`config.mk`:
```
export PLATFORM = ihp-sg13g2
export DESIGN_NAME = fc_layer_sequencer
export DESIGN_NICKNAME = d
export VERILOG_FILES = /design/src/rtl/fc_layer_sequencer.sv
export SDC_FILE = /design/constraint.sdc
export NUM_CORES = 1
export LEC_CHECK = 0
export BUFFER_PORTS_ARGS = -buffer_cell sg13g2_buf_1
export CORE_MARGIN = 20
export CORE_UTILIZATION = 35
export CTS_CLUSTER_DIAMETER = 200
export DETAILED_ROUTE_END_ITERATION = 10
export GPL_ROUTABILITY_DRIVEN = 0
export GPL_TIMING_DRIVEN = 0
export SLEW_MARGIN = 20
export SYNTH_ARGS = -nofsm -noshare
export SYNTH_HDL_FRONTEND = slang
export SYNTH_SLANG_ARGS = --single-unit
```
`constraint.sdc`:
```
create_clock -name clk -period 3.6 [get_ports clk]
set_input_delay 0.18 -clock clk [delete_from_list [all_inputs] [get_ports clk]]
set_output_delay 0.18 -clock clk [all_outputs]
set_load 0.1 [all_outputs]
```
`src/rtl/fc_layer_sequencer.sv`:
```
`default_nettype none
// ============================================================================
// Module  : fc_layer_sequencer
// Brief   : Drives a 4-lane MAC accumulator through one fully-connected layer
//           and writes a requantised int8 result per output neuron.
// Rev     : 1.0  initial release
// ============================================================================
module fc_layer_sequencer #(
    parameter int IN_LEN  = 784,
    parameter int OUT_LEN = 10,
    parameter int MAC_LAT = 2,
    parameter int SHIFT   = 7,
    parameter int RELU    = 1,
    parameter int FA_W    = 10,
    parameter int WA_W    = 14,
    parameter int OA_W    = 4
) (
    input  logic            clk,
    input  logic            rst,
    input  logic            start,
    output logic            busy,
    output logic            done,
    output logic [FA_W-1:0] feat_addr,
    input  logic [31:0]     feat_data,
    output logic [WA_W-1:0] wgt_addr,
    input  logic [31:0]     wgt_data,
    output logic [OA_W-1:0] bias_addr,
    input  logic [7:0]      bias_data,
    output logic            mac_en,
    output logic            mac_flush,
    output logic            mac_bias_add,
    output logic [3:0]      mac_valid,
    output logic [31:0]     mac_feature,
    output logic [31:0]     mac_weight,
    output logic [7:0]      mac_bias,
    input  logic [25:0]     mac_result,
    input  logic            mac_done,
    output logic            out_we,
    output logic [OA_W-1:0] out_addr,
    output logic [7:0]      out_data
);

    localparam int         c_WORDS     = (IN_LEN + 3) / 4;
    localparam int         c_REM       = IN_LEN % 4;
    localparam logic [3:0] c_LAST_MASK = (c_REM == 0) ? 4'hF : 4'((1 << c_REM) - 1);

    typedef enum logic [2:0] {
        S_IDLE   = 3'd0,
        S_FLUSH  = 3'd1,
        S_FEED   = 3'd2,
        S_DRAIN  = 3'd3,
        S_BIAS   = 3'd4,
        S_WAIT   = 3'd5,
        S_WRITE  = 3'd6,
        S_FINISH = 3'd7
    } state_t;

    state_t          state_q, state_d;
    logic [OA_W-1:0] neuron_q, neuron_d;
    logic [FA_W-1:0] word_q, word_d;
    logic [7:0]      cnt_q, cnt_d;
    logic [3:0]      lane_q, lane_d;

    logic            busy_q, busy_d;
    logic            done_q, done_d;
    logic [FA_W-1:0] feat_addr_q, feat_addr_d;
    logic [WA_W-1:0] wgt_addr_q, wgt_addr_d;
    logic [OA_W-1:0] bias_addr_q, bias_addr_d;
    logic            mac_en_q, mac_en_d;
    logic            mac_flush_q, mac_flush_d;
    logic            mac_bias_add_q, mac_bias_add_d;
    logic [3:0]      mac_valid_q, mac_valid_d;
    logic [31:0]     mac_feature_q, mac_feature_d;
    logic [31:0]     mac_weight_q, mac_weight_d;
    logic [7:0]      mac_bias_q, mac_bias_d;
    logic            out_we_q, out_we_d;
    logic [OA_W-1:0] out_addr_q, out_addr_d;
    logic [7:0]      out_data_q, out_data_d;

    // ReLU clamps before the shift so the saturation floor becomes 0.
    function automatic logic [7:0] requant(input logic [25:0] acc);
        logic signed [25:0] v;
        logic [7:0]         r;
        v = $signed(acc);
        if (RELU != 0 && v < 0) begin
            v = '0;
        end
        v = v >>> SHIFT;
        if (v > 26'sd127) begin
            r = 8'h7F;
        end else if (v < -26'sd128) begin
            r = 8'h80;
        end else begin
            r = v[7:0];
        end
        return r;
    endfunction

    always_comb begin
        state_d  = state_q;
        neuron_d = neuron_q;
        word_d   = word_q;
        cnt_d    = cnt_q;
        case (state_q)
            S_IDLE: begin
                if (start) begin
                    state_d  = S_FLUSH;
                    neuron_d = '0;
                end
            end
            S_FLUSH: begin
                state_d = S_FEED;
                word_d  = '0;
            end
            S_FEED: begin
                if (word_q == FA_W'(c_WORDS - 1)) begin
                    state_d = S_DRAIN;
                    cnt_d   = '0;
                end else begin
                    word_d = word_q + 1'b1;
                end
            end
            S_DRAIN: begin
                if (cnt_q == 8'(MAC_LAT)) begin
                    state_d = S_BIAS;
                end else begin
                    cnt_d = cnt_q + 1'b1;
                end
            end
            S_BIAS:  state_d = S_WAIT;
            S_WAIT: begin
                if (mac_done) begin
                    state_d = S_WRITE;
                end
            end
            S_WRITE: begin
                if (neuron_q == OA_W'(OUT_LEN - 1)) begin
                    state_d = S_FINISH;
                end else begin
                    state_d  = S_FLUSH;
                    neuron_d = neuron_q + 1'b1;
                end
            end
            S_FINISH: state_d = S_IDLE;
            default:  state_d = S_IDLE;
        endcase
    end

    // Lane mask travels two stages so it lines up with memory latency plus the data register.
    always_comb begin
        lane_d = 4'h0;
        if (state_q == S_FEED) begin
            lane_d = (word_q == FA_W'(c_WORDS - 1)) ? c_LAST_MASK : 4'hF;
        end
        mac_valid_d    = lane_q;
        mac_feature_d  = feat_data;
        mac_weight_d   = wgt_data;
        mac_bias_d     = bias_data;

        busy_d         = (state_d != S_IDLE);
        mac_en_d       = (state_d != S_IDLE);
        done_d         = (state_d == S_FINISH);
        mac_flush_d    = (state_d == S_FLUSH);
        mac_bias_add_d = (state_d == S_BIAS);
        bias_addr_d    = (state_d == S_IDLE) ? '0 : neuron_d;
        feat_addr_d    = (state_d == S_FEED) ? word_d : '0;
        wgt_addr_d     = (state_d == S_FEED)
                       ? (WA_W'(neuron_d) * WA_W'(c_WORDS) + WA_W'(word_d)) : '0;

        out_we_d       = (state_d == S_WRITE);
        out_addr_d     = out_addr_q;
        out_data_d     = out_data_q;
        if (state_d == S_WRITE) begin
            out_addr_d = neuron_d;
            out_data_d = requant(mac_result);
        end
    end

    always_ff @(posedge clk or posedge rst) begin
        if (rst) begin
            state_q        <= S_IDLE;
            neuron_q       <= '0;
            word_q         <= '0;
            cnt_q          <= '0;
            lane_q         <= '0;
            busy_q         <= 1'b0;
            done_q         <= 1'b0;
            feat_addr_q    <= '0;
            wgt_addr_q     <= '0;
            bias_addr_q    <= '0;
            mac_en_q       <= 1'b0;
            mac_flush_q    <= 1'b0;
            mac_bias_add_q <= 1'b0;
            mac_valid_q    <= '0;
            mac_feature_q  <= '0;
            mac_weight_q   <= '0;
            mac_bias_q     <= '0;
            out_we_q       <= 1'b0;
            out_addr_q     <= '0;
            out_data_q     <= '0;
        end else begin
            state_q        <= state_d;
            neuron_q       <= neuron_d;
            word_q         <= word_d;
            cnt_q          <= cnt_d;
            lane_q         <= lane_d;
            busy_q         <= busy_d;
            done_q         <= done_d;
            feat_addr_q    <= feat_addr_d;
            wgt_addr_q     <= wgt_addr_d;
            bias_addr_q    <= bias_addr_d;
            mac_en_q       <= mac_en_d;
            mac_flush_q    <= mac_flush_d;
            mac_bias_add_q <= mac_bias_add_d;
            mac_valid_q    <= mac_valid_d;
            mac_feature_q  <= mac_feature_d;
            mac_weight_q   <= mac_weight_d;
            mac_bias_q     <= mac_bias_d;
            out_we_q       <= out_we_d;
            out_addr_q     <= out_addr_d;
            out_data_q     <= out_data_d;
        end
    end

    assign busy         = busy_q;
    assign done         = done_q;
    assign feat_addr    = feat_addr_q;
    assign wgt_addr     = wgt_addr_q;
    assign bias_addr    = bias_addr_q;
    assign mac_en       = mac_en_q;
    assign mac_flush    = mac_flush_q;
    assign mac_bias_add = mac_bias_add_q;
    assign mac_valid    = mac_valid_q;
    assign mac_feature  = mac_feature_q;
    assign mac_weight   = mac_weight_q;
    assign mac_bias     = mac_bias_q;
    assign out_we       = out_we_q;
    assign out_addr     = out_addr_q;
    assign out_data     = out_data_q;

endmodule
`default_nettype wire

```
==> results by group <==
Outcome
  • Outcome: finished, violations left
  • Violated checks: fanout limit

Logic synthesis
  • Number of distinct library cells after synthesis: 31
  • Mapped Cells: 482
  • Share of the yosys chip area belonging to registers: 0.680
  • Flip-flop and latch count after synthesis: 139
  • Cell type with the highest aggregate area in the netlist: sg13g2_dfrbpq_1
  • Synth top area cells: sg13g2_dfrbpq_1 68%, sg13g2_nor2_1 4.2%, sg13g2_o21ai_1 3.2%
  • Avg Inst Size Synth: 20.8 sq um
  • Yosys top cell area share: 0.680
  • Number of warnings reported in the yosys synthesis log: 1
  • Post-synthesis instance area: 10000 sq um

Layout
  • Flip-flop and latch area: 6810 sq um
  • Highest-count cells in the layout ignoring fill and taps: 281 x sg13g2_buf_1, 139 x sg13g2_dfrbpq_1, 72 x sg13g2_dlygate4sd3_1
  • Count of fill cells added during filler insertion: 1474
  • Area added between synthesis and finish: 45.9%
  • Net count of the finished layout: 963
  • Leading cell type in the layout, fill and taps excluded: sg13g2_buf_1
  • Multi-input gate area in the final layout: 2770 sq um
  • Post-layout util: 0.520
  • Fraction of final layout cells sized beyond drive strength 1: 0.0655
  • Number of antenna repair diodes: 0

CTS
  • TritonCTS clock tree: built
  • Total clock buffers created by CTS: 49
  • Cell chosen for the clock root: sg13g2_buf_8
  • Clock slew at reported path FFs: 30 ps
  • Setup Buffers After CTS: 0
  • Count of clock tree sinks: 139
  • Max Root-Sink Buffers: 3
  • Clock latency on the worst-skew pair: 370 ps
  • CTS H-tree depth: 5

Critical path
  • R2R Path Start: state_q[1]
  • Kind of launch point of the worst setup path: register
  • Cell mode on critical path: sg13g2_a221oi_1
  • Required time worst endpoint: 3830 ps
  • WS Path Type: register to register
  • Crit Path Max Fanout: 8
  • Count of buffer and inverter cells on the critical path: 4
  • Capture point of the worst reg-to-reg path: wgt_addr[10]
  • Worst Setup End Kind: register
  • Top delay family on crit path: compound AO/OA/AOI/OAI gates
  • Highest cell delay on the worst timing path: 260 ps
  • Cell count along the critical path: 15
  • Worst setup slack for register-to-register paths: 830 ps
  • Worst path arrival time: 3000 ps
  • Worst Reg-to-Reg Cells: 15
  • CP max-delay cell: sg13g2_a22oi_1
  • Crit-path cells: buf_8 -> buf_1 -> nor2_1 -> a21oi_1 -> a21oi_2 -> buf_1 -> a221oi_1 -> or3_1 -> a22oi_1 -> nand4_1 -> a221oi_1 -> buf_2 -> mux2_1 -> a221oi_1 -> a21oi_1

Pwr
  • Peak VDD IR: 2.80 mV
  • Total power per unit cell area: 290 nW/um^2
  • Static leakage: 971 nW
  • Tot Pwr: 0.00424 W

Timing
  • Setup repair after global routing missed its margin: false
  • Least-Margin Pin Slew: 473 ps
  • Max Transition Viols Final: 0
  • Final hold slack: 77.6 ps
  • Time the final worst path needs with I/O delays and setup: 2770 ps
  • Peak clock frequency supported by timing: 361 MHz
  • Normalized max-slew margin: 0.811
  • Final hold violation count: 0
  • Least setup slack across all paths after layout: 831 ps
  • Crit share post-route: 0.769
  • Worst clock skew: 19.5 ps
  • Final setup vio count: 0
  • Final setup TNS: 0 ps
  • Max-fanout violation count: 1

Global route
  • Antenna violations before repair: 0
  • Wire length of the first global-routing pass: 38300 microns
  • Via count of the first global-routing pass: 5050
  • Tot GR Track Use: 0.0772
  • Total gr overflow: 0
  • Maximum number of pins on one net before global-route repair: 17

Floorplanning
  • N_taps: 0
  • Std-Cell Rows: 44
  • Die height: 209 microns
  • Die area: 43800 sq um
  • Die Wd: 209 microns
  • IO Count: 224
  • Placeable core area: 28100 sq um
  • Effective utilization at floorplan: 0.357

Detailed routing
  • Number of DRC violations after detailed routing: 0
  • Via density per instance: 5.60
  • Count of nets left with antenna violations after detail routing: 0
  • Vias post-DR: 4874
  • Initial DRT Pass Iterations: 4
  • Average wire per cell in the routed design: 29.1 microns
  • Wirelength, routed: 25400 microns
  • Number of DRC violations after detailed-routing iteration 0: 231

Placed design
  • Setup Slack @ Placement: 871 ps
  • Detailed placement HPWL: 18200 microns
  • Number of port buffers: 213

Min path
  • Worst Hold Depth: 4
  • Endpoint of the worst hold-timing path: out_data[2]
  • Worst Min Path Start: mac_result[9]
  • Class of the worst hold path: input pin to register

Run
  • Max-cap viol count: 0
Yosys cell counts:
cell type	n
sg13g2_a21o_1	12
sg13g2_a21oi_1	17
sg13g2_a21oi_2	1
sg13g2_a221oi_1	9
sg13g2_a22oi_1	9
sg13g2_and2_1	7
sg13g2_and3_1	3
sg13g2_and3_2	1
sg13g2_and4_1	2
sg13g2_buf_1	27
sg13g2_buf_2	2
sg13g2_buf_8	4
sg13g2_dfrbpq_1	139
sg13g2_inv_1	23
sg13g2_mux2_1	2
sg13g2_nand2_1	32
sg13g2_nand2b_1	5
sg13g2_nand3_1	11
sg13g2_nand3b_1	1
sg13g2_nand4_1	4
sg13g2_nor2_1	58
sg13g2_nor2b_1	15
sg13g2_nor3_1	18
sg13g2_nor4_1	8
sg13g2_o21ai_1	35
sg13g2_or2_1	6
sg13g2_or3_1	4
sg13g2_or4_1	3
sg13g2_tielo	1
sg13g2_xnor2_1	20
sg13g2_xor2_1	3
registers in the layout, indices dropped and copies added, names as in the netlist, 3 cells and up:
signal       count
mac_feature     32
mac_weight      32
wgt_addr        12
word_q          10
cnt_q            8
feat_addr        8
mac_bias         8
out_data         7
bias_addr        4
neuron_q         4
out_addr         4
state_q          3
worst register-to-register path: cells and delay by family (launching register included):
family | cells | stage delay [ps]
buffers and inverters | 4 | 600
flip-flops | 1 | 190
AND/OR/NAND/NOR | 3 | 590
multiplexers | 1 | 180
AO/OA/AOI/OAI | 7 | 1070
area by class of cell:
cell class,instances,area share
flip-flops and latches,139,0.466
repair buffers,326,0.207
multi-input cells,286,0.190
clock buffers,49,0.103
plain buffers,33,0.0211
inverters,23,0.00856
clock inverters,11,0.00410
tie cells,3,0.00149
through the flow:
step	area [sq um]	instances
floorplan	10000	484
global placement	11600	697
detailed placement	11900	738
CTS	14600	870
global route	14600	870
finish	14600	870
repair_timing:
item,CTS,global route
hold endpoints to repair,72,0
hold buffers,72,0
resized for setup,0,0
worst max-delay path by stage:
stage                endpoint       start
2_1_floorplan    bias_addr[0]         rst
3_3_place_gp   mac_weight[19]         rst
3_5_place_dp     wgt_addr[10]  state_q[1]
4_1_cts          wgt_addr[10]  state_q[1]
5_1_grt          wgt_addr[10]  state_q[1]
6_report         wgt_addr[10]  state_q[1]
report_power, final:
part / internal, W / switching (W)
Clock: 0.00132 / 0.000553
Combinational: 0.0000734 / 0.000196
Sequential: 0.00208 / 0.00000632
per-layer routing:
layer	wire length (microns)	GRT usage
Metal5	0	0
Metal4	301	0
Metal3	11000	0.119
Metal2	14100	0.199
cell families (layout without fill, tap and decap cells):
family,Yosys count,after routing,synth area share
AND/OR/NAND/NOR,178,178,0.153
flip-flops,139,139,0.680
AO/OA/AOI/OAI,83,83,0.0865
buffers and inverters,56,442,0.0433
XOR/XNOR,23,23,0.0333
multiplexers,2,2,0.00362
other,1,3,0.000724
Power figures use the tool's default switching activity.
